File: config.mk
export PLATFORM = asap7
export DESIGN_NAME = a_prio_thresh_selector_flat
export DESIGN_NICKNAME = d
export VERILOG_FILES = /design/src/rtl/a_prio_thresh_selector_if.sv /design/src/rtl/a_prio_thresh_selector.sv /design/src/flat_wrapper.sv
export SDC_FILE = /design/constraint.sdc
export NUM_CORES = 1
export LEC_CHECK = 0
export BUFFER_PORTS_ARGS = -buffer_cell BUFx4_ASAP7_75t_R
export CORE_MARGIN = 2
export CORE_UTILIZATION = 53
export CORNER = BC
export CTS_CLUSTER_DIAMETER = 8
export CTS_CLUSTER_SIZE = 24
export DETAILED_ROUTE_END_ITERATION = 12
export PLACE_DENSITY = 0.78
export SLEW_MARGIN = 20
export SYNTH_ARGS = -nofsm -noshare
export SYNTH_HDL_FRONTEND = slang
export SYNTH_SLANG_ARGS = --single-unit
export TNS_END_PERCENT = 5
File: constraint.sdc
# times in ps, capacitances in fF
create_clock -name clk -period 240 [get_ports clk]
set_clock_uncertainty 15 [all_clocks]
set_input_delay 48 -clock clk [delete_from_list [all_inputs] [get_ports clk]]
set_output_delay 48 -clock clk [all_outputs]
set_load 0.5 [all_outputs]
File: src/rtl/a_prio_thresh_selector_if.sv
// ============================================================================
// Module      : a_prio_thresh_selector_if
// Description : Arbitration bus between the bus controller and the
//               fixed-priority threshold selector.
// Revision    : 1.0 - initial release
// ============================================================================
`default_nettype none

interface a_prio_thresh_selector_if #(
  parameter int NO_MASTERS = 2,
  parameter int NO_SLAVES  = 3,
  parameter int S_ID_WIDTH = $clog2(NO_SLAVES + 1),
  parameter int M_ID_WIDTH = $clog2(NO_MASTERS)
);
  logic                  state;
  logic [M_ID_WIDTH-1:0] master_in;
  logic [S_ID_WIDTH-1:0] slave_in;
  logic [S_ID_WIDTH-1:0] slave_id [0:NO_MASTERS-1];
  logic                  thresh;
  logic [M_ID_WIDTH-1:0] master_out;
  logic [S_ID_WIDTH-1:0] slave_out;
  logic                  request;

  modport master (
    output state, master_in, slave_in, slave_id,
    input  thresh, master_out, slave_out, request
  );

  modport slave (
    input  state, master_in, slave_in, slave_id,
    output thresh, master_out, slave_out, request
  );
endinterface

`default_nettype wire

File: src/rtl/a_prio_thresh_selector.sv
// ============================================================================
// Module      : a_prio_thresh_selector
// Description : Fixed-priority master selector with a bus-hold threshold
//               counter. Define A_PRIO_THRESH_PREEMPT_EN to let any other
//               requester preempt once the holder has reached the threshold.
// Revision    : 1.0 - initial release
// ============================================================================
`default_nettype none

module a_prio_thresh_selector #(
  parameter int NO_MASTERS = 2,
  parameter int NO_SLAVES  = 3,
  parameter int THRESH     = 1000,
  parameter int S_ID_WIDTH = $clog2(NO_SLAVES + 1),
  parameter int M_ID_WIDTH = $clog2(NO_MASTERS)
) (
  input  wire logic              clk,
  input  wire logic              rst,
  a_prio_thresh_selector_if.slave bus
);

  localparam int                    c_cnt_w     = $clog2(THRESH + 1);
  localparam logic [c_cnt_w-1:0]    c_thresh    = c_cnt_w'(THRESH);
  localparam logic [S_ID_WIDTH-1:0] c_max_slave = S_ID_WIDTH'(NO_SLAVES);

  logic [c_cnt_w-1:0]    r_cnt;
  logic [M_ID_WIDTH-1:0] r_prev_master;
  logic                  r_thresh;

  logic [c_cnt_w-1:0]    w_cnt_next;
  logic                  w_preempt;
  logic [NO_MASTERS-1:0] w_eligible;
  logic                  w_request;
  logic [M_ID_WIDTH-1:0] w_master_sel;
  logic [S_ID_WIDTH-1:0] w_slave_sel;

`ifdef A_PRIO_THRESH_PREEMPT_EN
  assign w_preempt = r_thresh;
`else
  assign w_preempt = 1'b0;
`endif

  // In STOP only strictly higher-priority masters may take over, unless the
  // holder has exceeded its hold budget and preemption is enabled.
  always_comb begin
    w_eligible = '0;
    for (int i = 0; i < NO_MASTERS; i++) begin
      w_eligible[i] = (bus.slave_id[i] != '0) && (bus.slave_id[i] <= c_max_slave) &&
                      (!bus.state ||
                       (M_ID_WIDTH'(i) < bus.master_in) ||
                       (w_preempt && (M_ID_WIDTH'(i) != bus.master_in)));
    end
  end

  // Scan from lowest priority upward so the lowest eligible index wins.
  always_comb begin
    w_request    = 1'b0;
    w_master_sel = bus.master_in;
    w_slave_sel  = bus.slave_in;
    for (int i = NO_MASTERS - 1; i >= 0; i--) begin
      if (w_eligible[i]) begin
        w_request    = 1'b1;
        w_master_sel = M_ID_WIDTH'(i);
        w_slave_sel  = bus.slave_id[i];
      end
    end
  end

  always_comb begin
    w_cnt_next = r_cnt;
    if (!bus.state || (bus.master_in != r_prev_master)) begin
      w_cnt_next = '0;
    end else if (r_cnt != c_thresh) begin
      w_cnt_next = r_cnt + 1'b1;
    end
  end

  always_ff @(posedge clk) begin
    if (rst) begin
      r_cnt         <= '0;
      r_prev_master <= '0;
      r_thresh      <= 1'b0;
    end else begin
      r_cnt         <= w_cnt_next;
      r_prev_master <= bus.master_in;
      r_thresh      <= (w_cnt_next == c_thresh);
    end
  end

  assign bus.thresh     = r_thresh;
  assign bus.request    = w_request;
  assign bus.master_out = w_master_sel;
  assign bus.slave_out  = w_slave_sel;

endmodule

`default_nettype wire

File: src/flat_wrapper.sv
// flat-port wrapper written by rule: the top's interface ports become plain ports
module a_prio_thresh_selector_flat 
#(
  parameter int NO_MASTERS = 2,
  parameter int NO_SLAVES  = 3,
  parameter int THRESH     = 1000,
  parameter int S_ID_WIDTH = $clog2(NO_SLAVES + 1),
  parameter int M_ID_WIDTH = $clog2(NO_MASTERS)
)
  (clk, rst, bus_state, bus_master_in, bus_slave_in, bus_slave_id, bus_thresh, bus_master_out, bus_slave_out, bus_request);
  a_prio_thresh_selector_if #(.NO_MASTERS(NO_MASTERS), .NO_SLAVES(NO_SLAVES), .S_ID_WIDTH(S_ID_WIDTH), .M_ID_WIDTH(M_ID_WIDTH)) bus_i ();
  input  wire logic clk;
  input  wire logic rst;
  input wire logic [$bits(bus_i.state)-1:0] bus_state;
  input wire logic [$bits(bus_i.master_in)-1:0] bus_master_in;
  input wire logic [$bits(bus_i.slave_in)-1:0] bus_slave_in;
  input wire logic [$bits(bus_i.slave_id)-1:0] bus_slave_id;
  output wire logic [$bits(bus_i.thresh)-1:0] bus_thresh;
  output wire logic [$bits(bus_i.master_out)-1:0] bus_master_out;
  output wire logic [$bits(bus_i.slave_out)-1:0] bus_slave_out;
  output wire logic [$bits(bus_i.request)-1:0] bus_request;
  assign bus_i.state = bus_state;
  assign bus_i.master_in = bus_master_in;
  assign bus_i.slave_in = bus_slave_in;
  assign bus_i.slave_id = {>>{bus_slave_id}};
  assign bus_thresh = bus_i.thresh;
  assign bus_master_out = bus_i.master_out;
  assign bus_slave_out = bus_i.slave_out;
  assign bus_request = bus_i.request;
  a_prio_thresh_selector #(.NO_MASTERS(NO_MASTERS), .NO_SLAVES(NO_SLAVES), .THRESH(THRESH), .S_ID_WIDTH(S_ID_WIDTH), .M_ID_WIDTH(M_ID_WIDTH)) u_core (.clk(clk), .rst(rst), .bus(bus_i));
endmodule
File: asap7_excerpts/config.mk
# From asap7/config.mk (excerpt)
# A value set with ?= is a default, which the design's own settings replace.
export DONT_USE_CELLS          = *x1p*_ASAP7* *xp*_ASAP7*
export DONT_USE_CELLS          += SDF* ICG*
export PLACE_DENSITY ?= 0.60
export MIN_ROUTING_LAYER       ?= M2
export MIN_CLK_ROUTING_LAYER   ?= M4
export MAX_ROUTING_LAYER       ?= M7
File: asap7_excerpts/tech.lef
# From asap7/lef/asap7_tech_1x_201209.lef (excerpt)
LAYER M1
  TYPE ROUTING ;
  DIRECTION VERTICAL ;
  PITCH 0.036 ;
  WIDTH 0.018 ;
END M1
LAYER M2
  TYPE ROUTING ;
  DIRECTION HORIZONTAL ;
  WIDTH 0.018 ;
  PITCH 0.045 0.036 ;
END M2
LAYER M3
  TYPE ROUTING ;
  DIRECTION VERTICAL ;
  PITCH 0.036 ;
  WIDTH 0.018 ;
END M3
LAYER M4
  TYPE ROUTING ;
  DIRECTION HORIZONTAL ;
  PITCH 0.048 ;
  WIDTH 0.024 ;
END M4
LAYER M5
  TYPE ROUTING ;
  DIRECTION VERTICAL ;
  PITCH 0.048 ;
  WIDTH 0.024 ;
END M5
LAYER M6
  TYPE ROUTING ;
  DIRECTION HORIZONTAL ;
  PITCH 0.064 ;
  WIDTH 0.032 ;
END M6
LAYER M7
  TYPE ROUTING ;
  DIRECTION VERTICAL ;
  PITCH 0.064 ;
  WIDTH 0.032 ;
  TYPE ROUTING ;
  DIRECTION VERTICAL ;
END M7
# From asap7/lef/asap7sc7p5t_28_R_1x_220121a.lef (excerpt)
SITE asap7sc7p5t
  CLASS CORE ;
  SIZE 0.054 BY 0.270 ;
END asap7sc7p5t
File: asap7_excerpts/setRC.tcl
# From asap7/setRC.tcl (excerpt)
# kohm/um and fF/um, for estimates until the routed wires are extracted.
set_layer_rc -layer M2 -resistance 4.62311E-02 -capacitance 1.84542E-01
set_layer_rc -layer M3 -resistance 3.63251E-02 -capacitance 1.53955E-01
set_layer_rc -layer M4 -resistance 2.03083E-02 -capacitance 1.89434E-01
set_layer_rc -layer M5 -resistance 1.93005E-02 -capacitance 1.71593E-01
set_layer_rc -layer M6 -resistance 1.18619E-02 -capacitance 1.76146E-01
set_layer_rc -layer M7 -resistance 1.25311E-02 -capacitance 1.47030E-01
set_wire_rc -signal -resistance 3.23151E-02 -capacitance 1.73323E-01
set_wire_rc -clock -resistance 5.13971E-02 -capacitance 1.44549E-01
File: asap7_excerpts/cells.lib
/* Parts of the Liberty data used for synthesis and timing (excerpt, values as in the source).
   Cells: for some kinds of gate, the type with the most instances after synthesis of the first run.
   It also covers part of the worst setup path after synthesis of the first run. Delay tables are
   given for some arcs of that path, cut to the rows and columns near its slews and loads. All files
   have the units and conditions of the first. Other cells, attributes and tables are omitted. */
/* asap7/lib/NLDM/asap7sc7p5t_INVBUF_RVT_FF_nldm_220122.lib.gz */
library (asap7sc7p5t_INVBUF_RVT_FF_nldm_211120) {
  delay_model : table_lookup;
  capacitive_load_unit (1,ff);
  leakage_power_unit : "1pW";
  time_unit : "1ps";
  voltage_unit : "1V";
  nom_temperature : 0;
  nom_voltage : 0.77;
  operating_conditions (PVT_0P77V_0C) {
    process : 1;
    temperature : 0;
    voltage : 0.77;
  }
  lu_table_template (delay_template_7x7_x1) {
    variable_1 : input_net_transition;
    variable_2 : total_output_net_capacitance;
  }
  cell (BUFx6f_ASAP7_75t_R) {
    area : 0.1458;
    pin (Y) {
      direction : output;
      function : "A";
      timing () {
        related_pin : "A";
        timing_sense : positive_unate;
        timing_type : combinational;
        cell_fall (delay_template_7x7_x1) {
          index_1 ("10, 20, 40");
          index_2 ("5.76, 11.52");
          values ( \
            "14.9841, 17.745", \
            "18.0847, 20.795", \
            "22.59, 25.426" \
          );
        }
      }
    }
    pin (A) {
      direction : input;
      capacitance : 1.33316;
      rise_capacitance : 1.33316;
      fall_capacitance : 1.32962;
    }
  }
  cell (INVx1_ASAP7_75t_R) {
    area : 0.04374;
    leakage_power () {
      value : 32.6162;
    }
    pin (Y) {
      direction : output;
      function : "!A";
    }
    pin (A) {
      direction : input;
      capacitance : 0.683716;
      rise_capacitance : 0.683678;
      fall_capacitance : 0.683716;
    }
  }
}
/* asap7/lib/NLDM/asap7sc7p5t_OA_RVT_FF_nldm_211120.lib.gz */
library (asap7sc7p5t_OA_RVT_FF_nldm_211120) {
  cell (OAI21x1_ASAP7_75t_R) {
    area : 0.11664;
    leakage_power () {
      value : 91.5746;
    }
    pin (Y) {
      direction : output;
      function : "(!A1 * !A2) + (!B)";
    }
    pin (A1) {
      direction : input;
      capacitance : 1.23921;
      rise_capacitance : 1.23921;
      fall_capacitance : 1.22492;
    }
    pin (A2) {
      direction : input;
      capacitance : 1.07892;
      rise_capacitance : 1.07761;
      fall_capacitance : 1.07892;
    }
    pin (B) {
      direction : input;
      capacitance : 1.37889;
      rise_capacitance : 1.37827;
      fall_capacitance : 1.37889;
    }
  }
}
/* asap7/lib/NLDM/asap7sc7p5t_SIMPLE_RVT_FF_nldm_211120.lib.gz */
library (asap7sc7p5t_SIMPLE_RVT_FF_nldm_250407) {
  lu_table_template (delay_template_7x7) {
    variable_1 : input_net_transition;
    variable_2 : total_output_net_capacitance;
  }
  cell (AND3x1_ASAP7_75t_R) {
    area : 0.08748;
    cell_leakage_power : 64.4823;
    leakage_power () {
      value : 64.4823;
    }
    pin (Y) {
      direction : output;
      function : "(A * B * C)";
    }
    pin (A) {
      direction : input;
      capacitance : 0.653322;
      rise_capacitance : 0.652422;
      fall_capacitance : 0.653322;
    }
    pin (B) {
      direction : input;
      capacitance : 0.612447;
      rise_capacitance : 0.612447;
      fall_capacitance : 0.601276;
    }
    pin (C) {
      direction : input;
      capacitance : 0.645417;
      rise_capacitance : 0.645417;
      fall_capacitance : 0.633478;
    }
  }
  cell (AND4x2_ASAP7_75t_R) {
    area : 0.11664;
    pin (Y) {
      direction : output;
      function : "(A * B * C * D)";
      timing () {
        related_pin : "C";
        timing_sense : positive_unate;
        timing_type : combinational;
        cell_rise (delay_template_7x7) {
          index_1 ("5, 10, 20");
          index_2 ("1.44, 2.88");
          values ( \
            "25.9816, 29.2532", \
            "26.7633, 30.035", \
            "28.2123, 31.4812" \
          );
        }
      }
    }
    pin (A) {
      direction : input;
      capacitance : 0.656848;
      rise_capacitance : 0.655768;
      fall_capacitance : 0.656848;
    }
    pin (B) {
      direction : input;
      capacitance : 0.613642;
      rise_capacitance : 0.613642;
      fall_capacitance : 0.602716;
    }
    pin (C) {
      direction : input;
      capacitance : 0.611367;
      rise_capacitance : 0.611367;
      fall_capacitance : 0.600087;
    }
    pin (D) {
      direction : input;
      capacitance : 0.629098;
      rise_capacitance : 0.629098;
      fall_capacitance : 0.616871;
    }
  }
  cell (OR2x4_ASAP7_75t_R) {
    area : 0.11664;
    pin (Y) {
      direction : output;
      function : "(A) + (B)";
      timing () {
        related_pin : "A";
        timing_sense : positive_unate;
        timing_type : combinational;
        cell_fall (delay_template_7x7) {
          index_1 ("5, 10");
          index_2 ("2.88, 5.76");
          values ( \
            "23.249, 26.1255", \
            "24.4623, 27.3348" \
          );
        }
      }
    }
    pin (A) {
      direction : input;
      capacitance : 0.573016;
      rise_capacitance : 0.560784;
      fall_capacitance : 0.573016;
    }
    pin (B) {
      direction : input;
      capacitance : 0.571923;
      rise_capacitance : 0.571923;
      fall_capacitance : 0.571348;
    }
  }
}
/* asap7/lib/NLDM/asap7sc7p5t_SEQ_RVT_FF_nldm_220123.lib */
library (asap7sc7p5t_SEQ_RVT_FF_nldm_220123) {
  lu_table_template (delay_template_7x7) {
    variable_1 : input_net_transition;
    variable_2 : total_output_net_capacitance;
  }
  cell (DFFHQNx1_ASAP7_75t_R) {
    area : 0.2916;
    leakage_power () {
      value : 150.698;
    }
    pin (QN) {
      direction : output;
      function : "IQN";
      timing () {
        related_pin : "CLK";
        timing_sense : non_unate;
        timing_type : rising_edge;
        cell_fall (delay_template_7x7) {
          index_1 ("5, 10");
          index_2 ("2.88, 5.76");
          values ( \
            "41.5655, 50.4255", \
            "43.095, 51.954" \
          );
        }
      }
    }
    pin (CLK) {
      direction : input;
      capacitance : 0.52201;
      rise_capacitance : 0.517449;
      fall_capacitance : 0.52201;
    }
    pin (D) {
      direction : input;
      capacitance : 0.62135;
      rise_capacitance : 0.62135;
      fall_capacitance : 0.619256;
    }
    ff (IQN,IQNN) {
      clocked_on : "CLK";
      next_state : "!D";
    }
  }
}
# ---- Use of the excerpt's cells after synthesis of the first run
# cell_type count total_area_um2
set synth_cell_usage {}
lappend synth_cell_usage {DFFHQNx1 12 3.499}
lappend synth_cell_usage {INVx1 9 0.394}
lappend synth_cell_usage {AND3x1 8 0.700}
lappend synth_cell_usage {OAI21x1 5 0.583}
lappend synth_cell_usage {BUFx6f 2 0.292}
lappend synth_cell_usage {AND4x2 2 0.233}
lappend synth_cell_usage {OR2x4 2 0.233}
lappend synth_cell_usage {{other types (14)} 35 3.776}
lappend synth_cell_usage {total 75 9.710}

# ---- Worst setup path after synthesis of the first run, arc by arc
# Ideal clock, no wire load.
dict set report synth_path_start {
  path_kind {flip-flop to flip-flop}
  launch_clk_at_ps 0.0
}
# cell_type arc edges input_slew_ps fanout output_load_fF arc_delay_ps out_arrival_ps
set synth_arcs {}
lappend synth_arcs {DFFHQNx1 CLK->QN rise->fall 0.0 6 4.84 46.1 46.1}
lappend synth_arcs {OR5x1 C->Y fall->fall 33.9 1 1.33 37.5 83.5}
lappend synth_arcs {BUFx6f A->Y fall->fall 15.0 8 6.31 16.8 100.3}
lappend synth_arcs {OR2x4 A->Y fall->fall 8.9 2 1.68 23.0 123.3}
lappend synth_arcs {XOR2x2 B->Y fall->rise 9.2 2 1.19 24.7 148.0}
lappend synth_arcs {AND4x2 C->Y rise->rise 8.3 1 0.62 24.6 172.6}
dict set report synth_capture {
  arrival_ps 172.6
  required_ps 209.6
  path_slack_ps 37.0
}

==> summary.md, run 1 <==
| Metric | Value |
|---|---|
| Synth Instances | 75 |
| Netlist cell types | 21 |
| Final Slew Violations | 0 |
| Layout area overhead | 24.8% |
| Adder-Cell Fraction of Synth Area | 0 |
| Final Instance Count excl. Fillers | between 100 and 150 |
| Share of cells above drive strength 1 | 0.424 |
| Max Cap Viol | 0 |
| Vias in the first global route | around 700 |
| Most frequent cells in the layout | BUFx4 (14), DFFHQNx1 (12), INVx1 (9), AND3x1 (8) |
| Drt total wl | approximately 170 microns |
| CTS buffer count | 3 |
| M3 wire len | approximately 84 microns |
| Rows | 15 |
| Placer's final routability congestion estimate | 0.523 |
| Top cells by area, synth | DFFHQNx1 (36%), AND3x1 (7.2%), OAI21x1 (6.0%) |
| Worst skew pair latency | a little under 30 ps |
| Syn. warnings | 1 |
| Fin crit share | 0.913 |
| Wirelength per Cell | 1.40 microns |
| HPWL Detailed | 146 microns |
| Total negative slack | 0 ps |
| RSZ-0062 raised after global routing | no |
| Die ar. | ~69 sq um |
| Most area-hungry cell type in the Yosys netlist | DFFHQNx1 |
| Final hold viol count | 0 |
| Via count | a little under 700 |
| Arr. time, crit path | roughly 160 ps |
| # port buffers | 14 |
| CP Launch Type | input port |
| VDD IR-drop max | around 3.6 mV |
| First-pass detailed-route iteration total | 3 |
| Simple-gate portion of the synthesized area | 0.329 |
| CTS resizes | 0 |
| Total track usage | 0.0349 |
| Pwr dens | between 10,000 and 15,000 nW/um^2 |
| #FFs+latches synth | 12 |
| Share of the synthesized area in the top cell type | 0.360 |
| Crit path max fanout | 5 |
| Reg clk slew, reported paths | about 14 ps |
| Synth Cell Area | between 9 and 10 sq um |
| Crit. End Element | output port |
| Post-CTS Hold Buffers | 0 |
| Dpl cells | around 120 |
| Routed M4 length | around 12 microns |
| Grt total ovfl | 0 |
| Drt first-iter violations | 17 |
| CTS tree | built |
| Largest family of logic cells by synthesized area | simple AND/OR/NAND/NOR gates |
| Routed vias/inst | around 5.7 |
| Slew @ Worst Pin | 45.6 ps |
| First-pass GRT wire length | approximately 300 microns |
| Slew HR | 0.858 |
| Largest net degree at the start of global routing | 9 |
| F_max | around 4600 MHz |
| Mapped Nets | 85 |
| CTS max path bufs | 2 |
| Commonest non-fill, non-tap cell in the layout | BUFx4 |
| Clk sinks | 12 |
| Remaining DRCs | 0 |
| Setup Viol. Count Final | 0 |
| Syn Area/Cell | around 0.13 sq um |
| Compound-cell area share of the yosys netlist | 0.182 |
| Ports | 15 |
| Ant diodes | 0 |
| M2 WL | approximately 63 microns |
| Outcome | finished, final reports clean |
| Xor-xnor portion of the synthesized cell area | 0.0495 |
| Post-layout nets | between 100 and 150 |
| CTS H-Tree Depth | 1 |
| Die height | about 8.3 microns |
| Die W | between 8 and 9 microns |
| Core Area | 17.1 sq um |
| Clk root buf | BUFx2 |
| Hold Path Class | input port to flop |
| Sequential element share of the synthesized area | 0.360 |
| Required time of the critical path | 177 ps |
| Antenna viol nets, final | 0 |
| Static Leak | between 7 and 8 nW |
| Final min period | 219 ps |
| Post-CTS setup buffers | 0 |
| Initial core utilization | 0.569 |
| Path type of the worst setup path | input port to output port |
==> per-stage QoR <==
| step | utilization | hold WS (ps) | worst slack [ps] | power [W] | cell area, sq um |
|---|---|---|---|---|---|
| finish | 0.710 | 14.7 | 21.0 | 0.000141 | 12.1 |
| global route | 0.710 | 13.9 | 17.1 | 0.000145 | 12.1 |
| CTS | 0.710 | 14.7 | 21.3 | 0.000141 | 12.1 |
| detailed placement | 0.697 | 34.1 | 21.1 | 0.000103 | 11.9 |
| global placement | 0.697 | 33.8 | 23.4 | 0.000103 | 11.9 |
| floorplan | - | 29.3 | 37.0 | 0.0000920 | 9.71 |
==> sequential cells by signal, indices dropped and copies added, names as in the netlist <==
name                  count
u_core.r_cnt             10
u_core.r_prev_master      1
u_core.bus.thresh         1
==> power by group <==
group / total (W) / internal, W / leakage [nW] / switching (W)
Combinational: 0.0000236 / 0.0000148 / 5.33 / 0.00000879
Sequential: 0.0000770 / 0.0000761 / 1.97 / 0.000000968
Clock: 0.0000400 / 0.0000169 / 0.130 / 0.0000231
Total: 0.000141 / 0.000108 / 7.43 / 0.0000328
==> worst paths after layout <==
path	from	end	slack, ps	cells past startpoint
max	bus_state	bus_master_out	21	6
min	rst	u_core.r_cnt[0]$_SDFF_PP0_	15	2
max reg2reg	u_core.r_cnt[0]$_SDFF_PP0_	u_core.bus.thresh$_SDFF_PP0_	49	5
min reg2reg	u_core.r_cnt[8]$_SDFF_PP0_	u_core.r_cnt[8]$_SDFF_PP0_	35	2
==> layout make-up <==
class | count | area, sq um
sequential | 12 | 3.50
fill | 104 | 4.94
timing repair buffer | 17 | 1.69
tap | 30 | 0.875
multi-input combinational | 51 | 5.44
clock buffer | 3 | 0.219
inverter | 9 | 0.394
==> critical path: stages <==
cell and delay, ps:
BUFx4 17, INVx1 14, OA21x2 22, INVx1 8, OA211x2 27, BUFx4 18
==> synth_stat cells <==
cell	instances
AND4x2	2
NAND2x1	5
DFFHQNx1	12
AND3x4	1
AND3x1	8
OR3x1	3
OR2x4	2
BUFx6f	2
NOR2x1	4
OA211x2	2
OR4x1	3
XOR2x2	3
OAI21x1	5
AO22x1	1
OR5x1	1
INVx1	9
BUFx3	1
OA21x2	4
OA221x2	1
AO21x1	2
AND2x2	4
==> cells by family (layout without fill, tap and decap cells) <==
group / after synthesis / in the layout
AND/OR/NAND/NOR: 33 / 33
buffers and inverters: 12 / 29
AO/OA/AOI/OAI: 15 / 15
flip-flops: 12 / 12
XOR/XNOR: 3 / 3
==> routing by layer <==
metal  up-vias  GRT usage  share of wire
M1         292          -              -
M2         363     0.0588           0.37
M3          23     0.0694           0.49
M4          15     0.0246          0.070
M5           0     0.0182          0.064
M6           0          0              0
M7           -          0              0
Power figures use the tool's default switching activity.
==> inputs of run 2 (changes only) <==
--- a/config.mk
+++ b/config.mk
@@ -5,14 +5,15 @@
 export SDC_FILE = /design/constraint.sdc
 export NUM_CORES = 1
 export LEC_CHECK = 0
+export ABC_AREA = 1
 export BUFFER_PORTS_ARGS = -buffer_cell BUFx4_ASAP7_75t_R
 export CORE_MARGIN = 2
-export CORE_UTILIZATION = 53
+export CORE_UTILIZATION = 55
 export CORNER = BC
 export CTS_CLUSTER_DIAMETER = 8
 export CTS_CLUSTER_SIZE = 24
 export DETAILED_ROUTE_END_ITERATION = 12
-export PLACE_DENSITY = 0.78
+export PLACE_DENSITY = 0.79
 export SLEW_MARGIN = 20
 export SYNTH_ARGS = -nofsm -noshare
 export SYNTH_HDL_FRONTEND = slang
==> summary.md, run 2 <==
| Metric | Value |
|---|---|
| Final min period | 230 ps (+11.0 ps) |
| Remaining DRCs | 0 (unchanged) |
| Placer's final routability congestion estimate | 0.511 (-2.4%) |
| Commonest non-fill, non-tap cell in the layout | NOR2x1 |
| Combinational Power Share | 0.203 (+0.035) |
| Post-CTS Hold Buffers | 0 (unchanged) |
| Max Cap Viol | 0 (unchanged) |
| Netlist cell types | 19 (-9.5%) |
| Setup WS post-layout | 9.99 ps (-11.0 ps) |
| Buf/Inv on CP | 3 (-1) |
| Min-Delay Startpoint | rst |
| Die W | 8.59 microns (+3.7%) |
| Final hold viol count | 0 (unchanged) |
| CTS resizes | 0 (unchanged) |
| Most numerous cell in the Yosys netlist | NOR2x1 |
| Ant diodes | 0 (unchanged) |
| Sequential share of power | 0.523 (-0.025) |
| Largest net degree at the start of global routing | 8 (-1) |
| Clock share of power | 0.275 (-0.009) |
| Drt first-iter violations | 3 (-14) |
| CP top delay family | compound AO/OA/AOI/OAI gates |
| First-pass detailed-route iteration total | 2 (-1) |
| Critical path origin | bus_master_in |
| Ports | 15 (unchanged) |
| Clk sinks | 12 (unchanged) |
| Crit path max fanout | 4 (-1) |
| CTS H-Tree Depth | 1 (unchanged) |
| Die ar. | 73.8 sq um (+7.6%) |
| Rows | 16 (+1) |
| Clk root buf | BUFx2 |
| Net Sw Frac | 0.259 (+0.0256) |
| CTS max path bufs | 2 (unchanged) |
| Most area-hungry cell type in the Yosys netlist | DFFHQNx1 |
| M2 WL | 77 microns (+22%) |
| Int Pwr | 0.000109 W (+1.0%) |
| Arr. time, crit path | 167 ps (+11 ps) |
| Required time of the critical path | 177 ps (about the same) |
| Top cells by area, synth | DFFHQNx1 (30%), NOR2x1 (14%), NAND2x1 (9.1%) |
| Drt total wl | 193 microns (+13%) |
| Die height | 8.59 microns (+3.7%) |
| Hold Path Depth | 2 (unchanged) |
| First-pass GRT wire length | 341 microns (+14%) |
| Share of the synthesized area in the top cell type | 0.302 (-0.0585) |
| R2r setup slk | 53 ps (+4 ps) |
| Hold Path Class | input port to flop |
| Post-CTS setup buffers | 0 (unchanged) |
| Static Leak | 7.97 nW (+7.2%) |
| Grt total ovfl | 0 (unchanged) |
| Worst Hold Path EP | u_core.r_cnt[5]$_SDFF_PP0_ |
| M3 wire len | 91 microns (+8.3%) |
| Most frequent cells in the layout | NOR2x1 (19), BUFx4 (14), NAND2x1 (12), DFFHQNx1 (12), INVx1 (11) |
| Max reg flops | 10 (unchanged) |
| RSZ-0062 raised after global routing | no |
| Total negative slack | 0 ps (unchanged) |
| # port buffers | 14 (unchanged) |
| CP Launch Type | input port |
| Routed M4 length | 17 microns (+42%) |
| Outcome | finished, final reports clean |
| Ys async rst share | 0 (unchanged) |
| Final Slew Violations | 0 (unchanged) |
| Post-synth top cells | NOR2x1 (19), DFFHQNx1 (12), NAND2x1 (12) |
| FF-to-FF Start | u_core.r_cnt[0]$_SDFF_PP0_ |
| Sequential element share of the synthesized area | 0.302 (-0.0585) |
| #FFs+latches synth | 12 (unchanged) |
| Worst skew pair latency | 30 ps (about the same) |
| F_max | 4350 MHz (-4.8%) |
| Antenna viol nets, final | 0 (unchanged) |
| Slew HR | 0.861 (+0.00378) |
| Share of cells above drive strength 1 | 0.321 (-0.102) |
| Syn. warnings | 1 (unchanged) |
| Via count | 784 (+13%) |
| Mapped Nets | 105 (+24%) |
| Slew @ Worst Pin | 44.3 ps (-1.21 ps) |
| Psw | 0.0000381 W (+16%) |
| Routed vias/inst | 5.44 (-4.2%) |
| Synth Instances | 95 (+27%) |
| Most used DFF post-synth | DFFHQNx1 |
| Worst slack, placed | 10.6 ps (-10.5 ps) |
| CP max stage cell | BUFx4 |
| FF-to-FF End | u_core.bus.thresh$_SDFF_PP0_ |
| HPWL Detailed | 172 microns (+18%) |
| Reg clk slew, reported paths | 16 ps (+2 ps) |
| Crit. End Element | output port |
| Critical path, cell by cell | BUFx4 > INVx1 > NAND2x1 > OAI21x1 > OA21x2 > OA21x2 > AO21x1 > BUFx4 |
| Setup Viol. Count Final | 0 (unchanged) |
| CTS buffer count | 3 (unchanged) |
| Pwr dens | 10,400 nW/um^2 (-11%) |
| Post-layout nets | 124 (+19%) |
| Wirelength per Cell | 1.34 microns (-4.4%) |
| Synth Cell Area | 11.6 sq um (+19%) |
| Layout area overhead | 22.4% |
| Biggest register | u_core.r_cnt |
| Syn Area/Cell | 0.122 sq um (-5.8%) |
| Fin crit share | 0.958 (+0.0458) |
| Reg2reg path depth | 8 (+3) |
| Path type of the worst setup path | input port to output port |
| Vias in the first global route | 761 (+9.2%) |
| Initial core utilization | 0.591 (+0.0223) |
| CTS tree | built |
| Core Area | 19.6 sq um (+15%) |
| VDD IR-drop max | 3.24 mV (-9.9%) |
| Total track usage | 0.0357 (+0.000808) |
| CP peak stage delay | 18 ps (-9 ps) |
## run 2: cell types whose count changed after synthesis, sizes merged, moves of 3 or more
cell,change
AOI21,+4
INV,+3
AND3,-7
OR4,-3
NOR2,+18
NAND2,+10
NAND3,+4
OR3,-3
## run 2: stage by stage
stage	hold slack (ps)	power [W]	std cells	instance area (sq um)	util
floorplan	35.1	0.0000971	95	11.6	-
global placement	40.6	0.000110	141	14.0	0.713
detailed placement	41.2	0.000110	141	14.0	0.713
CTS	18.8	0.000148	144	14.2	0.724
global route	17.7	0.000152	144	14.2	0.724
finish	19.0	0.000147	144	14.2	0.724
## run 2: power groups by stage
stage          Sequential [W]  Combinational [W]  Clock [W]
2_1_floorplan       0.0000794          0.0000177          0
3_3_place_gp        0.0000794          0.0000301          0
3_5_place_dp        0.0000794          0.0000301          0
4_1_cts             0.0000768          0.0000302  0.0000410
5_1_grt             0.0000767          0.0000313  0.0000435
6_report            0.0000768          0.0000298  0.0000404
## run 2: logic make-up (layout without fill, tap and decap cells)
logic type	after synthesis	count (layout)	synth area share
and+or+nand+nor	50	50	0.445
DFF	12	12	0.302
xor gates and xnor gates	3	3	0.0415
AOI/OAI and AO/OA	17	17	0.158
buffers and inverters	13	30	0.0528
## run 2: worst register-to-register path, stage by stage (launching register included)
cell,delay [ps]
DFFHQNx1,50
NOR2x2,20
NAND2x1,28
NOR2x1,15
NOR2x1,10
NAND2x1,11
NOR3x1,15
NAND2x2,9
NOR2x2,7
## run 2: metal layers
metal  track usage  up-vias  share of wire
M7               0        -              0
M6               0        0              0
M5          0.0137        2          0.036
M4          0.0205       11          0.088
M3          0.0671       35           0.47
M2          0.0727      404           0.40
M1               -      332              -
## run 2: worst max-delay path by stage
stage	cells past startpoint	endpoint	slack (ps)
finish	8	bus_slave_out[1]	10
CTS	8	bus_slave_out[1]	11
detailed placement	8	bus_slave_out[1]	11
global route	8	bus_slave_out[1]	5
floorplan	6	bus_slave_out[1]	50
global placement	8	bus_slave_out[1]	12
## run 2: final cells by class
type,count,area (sq um)
tap,32,0.933
fill,114,5.41
inverter,12,0.539
timing repair buffer,15,1.52
clock buffer,3,0.219
sequential,12,3.50
multi-input combinational,70,7.48
==> inputs of run 3 (changes only) <==
--- a/config.mk
+++ b/config.mk
@@ -7,13 +7,14 @@
 export LEC_CHECK = 0
 export ABC_AREA = 1
 export BUFFER_PORTS_ARGS = -buffer_cell BUFx4_ASAP7_75t_R
+export CORE_ASPECT_RATIO = 1.25
 export CORE_MARGIN = 2
-export CORE_UTILIZATION = 55
+export CORE_UTILIZATION = 50
 export CORNER = BC
 export CTS_CLUSTER_DIAMETER = 8
 export CTS_CLUSTER_SIZE = 24
 export DETAILED_ROUTE_END_ITERATION = 12
-export PLACE_DENSITY = 0.79
+export PLACE_DENSITY = 0.76
 export SLEW_MARGIN = 20
 export SYNTH_ARGS = -nofsm -noshare
 export SYNTH_HDL_FRONTEND = slang
==> constraint.sdc (replaced) <==
# times in ps, capacitances in fF
create_clock -name clk -period 210 [get_ports clk]
set_clock_uncertainty 15 [all_clocks]
set_input_delay 42 -clock clk [delete_from_list [all_inputs] [get_ports clk]]
set_output_delay 42 -clock clk [all_outputs]
set_load 0.5 [all_outputs]
==> summary.md, run 3 (synthesized netlist as in run 2, its figures left out) <==
| Metric | Value |
|---|---|
| Path type of the worst setup path | input port to output port |
| HPWL Detailed | 175 microns (+1.3%) |
| Hold WS | 12.7 ps (-6.30 ps) |
| Initial core utilization | 0.536 (-0.0551) |
| Drt first-iter violations | 7 (+4) |
| Final Slew Violations | 0 (unchanged) |
| Worst slack, placed | -1.50 ps (-12.1 ps) |
| Layout area overhead | 28.9% |
| CTS buffer count | 3 (unchanged) |
| Fillers | 133 (+17%) |
| Total track usage | 0.0346 (-0.00112) |
| Hold Path Class | input port to flop |
| CP max stage cell | OA21x2 |
| Wirelength per Cell | 1.29 microns (-3.9%) |
| Clk sinks | 12 (unchanged) |
| Post-layout nets | 130 (+4.8%) |
| Setup Viol. Count Final | 0 (unchanged) |
| Placed cell area | 14.6 sq um (+4.4%) |
| Post-CTS Hold Buffers | 0 (unchanged) |
| VDD IR-drop max | 4.58 mV (+41%) |
| Die W | 8.31 microns (-3.3%) |
| Final core occ | 0.692 (-0.0323) |
| Largest net degree at the start of global routing | 8 (unchanged) |
| Biggest register | u_core.r_cnt |
| Slew @ Worst Pin | 41.7 ps (-2.63 ps) |
| Max Cap Viol | 0 (unchanged) |
| Static Leak | 8.45 nW (+6.0%) |
| Most frequent cells in the layout | NOR2x1 (19), BUFx4 (13), NAND2x1 (12), DFFHQNx1 (12), INVx1 (8) |
| Share of cells above drive strength 1 | 0.381 (+0.0599) |
| CP Launch Type | input port |
| Antenna viol nets, final | 0 (unchanged) |
| Ant diodes | 0 (unchanged) |
| Outcome | finished, final reports clean |
| Die ar. | 77.9 sq um (+5.6%) |
| Final hold viol count | 0 (unchanged) |
| F_max | between 4000 and 5000 MHz |
| CP peak stage delay | 18 ps (about the same) |
| Grt total ovfl | 0 (unchanged) |
| Pwr dens | 11,600 nW/um^2 (+12%) |
| Max reg flops | 10 (unchanged) |
| Ports | 15 (unchanged) |
| Setup WS post-layout | 4.12 ps (-5.87 ps) |
| Placer's final routability congestion estimate | 0.502 (-1.8%) |
| Final min period | between 200 and 250 ps |
| # port buffers | 14 (unchanged) |
| Clk root buf | BUFx2 |
| Arr. time, crit path | 149 ps (-18 ps) |
| First-pass detailed-route iteration total | 2 (unchanged) |
| Slew HR | 0.870 (+0.00821) |
| CTS H-Tree Depth | 1 (unchanged) |
| Worst skew pair latency | 30 ps (about the same) |
| Routed vias/inst | 5.06 (-7.1%) |
| Via count | 789 (+0.64%) |
| Critical path, cell by cell | BUFx4 > INVx2 > AO21x1 > INVx1 > OA21x2 > OA21x2 > AO21x1 > BUFx4f |
| RSZ-0062 raised after global routing | no |
| Rows | 19 (+3) |
| CTS max path bufs | 2 (unchanged) |
| Fin crit share | 0.980 |
| Crit path max fanout | 2 (-2) |
| Final instance area | 14.9 sq um (+5.3%) |
| Vias in the first global route | 824 (+8.3%) |
| CTS tree | built |
| Core Area | 21.6 sq um (+10%) |
| Reg clk slew, reported paths | 16 ps (about the same) |
| Crit. End Element | output port |
| First-pass GRT wire length | 338 microns (-0.88%) |
| Drt total wl | 201 microns (+4.1%) |
| Required time of the critical path | 153 ps (-24 ps) |
| Die height | 9.38 microns (+9.2%) |
| Commonest non-fill, non-tap cell in the layout | NOR2x1 |
| Remaining DRCs | 0 (unchanged) |
==> run 3: layout make-up <==
type	count	area [sq um]	area share
Clock buffer	3	0.219	0.0146
Sequential cell	12	3.50	0.234
Multi-Input combinational cell	70	7.48	0.500
Tap cell	38	1.11	0.0741
Inverter	12	0.583	0.0390
Timing Repair Buffer	21	2.06	0.138
==> run 3: worst max-delay path: cells and delay by family <==
kind                   cells  cell delay (ps)
AOI/OAI and AO/OA          4               62
buffers and inverters      4               44
==> run 3: worst paths after layout <==
kind | startpoint | endpoint | slack [ps] | depth (start not counted)
max | bus_slave_id[0] | bus_slave_out[1] | 4 | 8
min | rst | u_core.r_cnt[6]$_SDFF_PP0_ | 13 | 2
max reg2reg | u_core.r_cnt[0]$_SDFF_PP0_ | u_core.bus.thresh$_SDFF_PP0_ | 23 | 8
min reg2reg | u_core.r_cnt[6]$_SDFF_PP0_ | u_core.r_cnt[6]$_SDFF_PP0_ | 41 | 3
==> run 3: power breakdown <==
part / switching (W) / internal, W
sequential: 0.000000884 / 0.0000869
combinational: 0.0000172 / 0.0000213
clock: 0.0000274 / 0.0000193
total: 0.0000455 / 0.000128
==> run 3: metal layers <==
| metal | GRT usage | up-vias | wire (microns) |
|---|---|---|---|
| M1 | - | 344 | - |
| M2 | 0.0617 | 401 | 71 |
| M3 | 0.0688 | 32 | 99 |
| M4 | 0.0214 | 12 | 19 |
| M5 | 0.0174 | 0 | 10 |
| M6 | 0 | 0 | 0 |
| M7 | 0 | - | 0 |
==> run 3: metrics by stage <==
stage	std cells	setup TNS, ps	power (W)
CTS	156	0	0.000174
finish	156	0	0.000173
floorplan	95	0	0.000111
detailed placement	152	-1.50	0.000128
global route	156	0	0.000179
global placement	152	0	0.000128
==> run 3: what timing repair did <==
action / in CTS / in global routing
endpoints found under the setup margin: 1 / 1
resized for setup: 0 / 4
setup buffers: 1 / 0
pin swaps: 0 / 3
cloned: 0 / 0
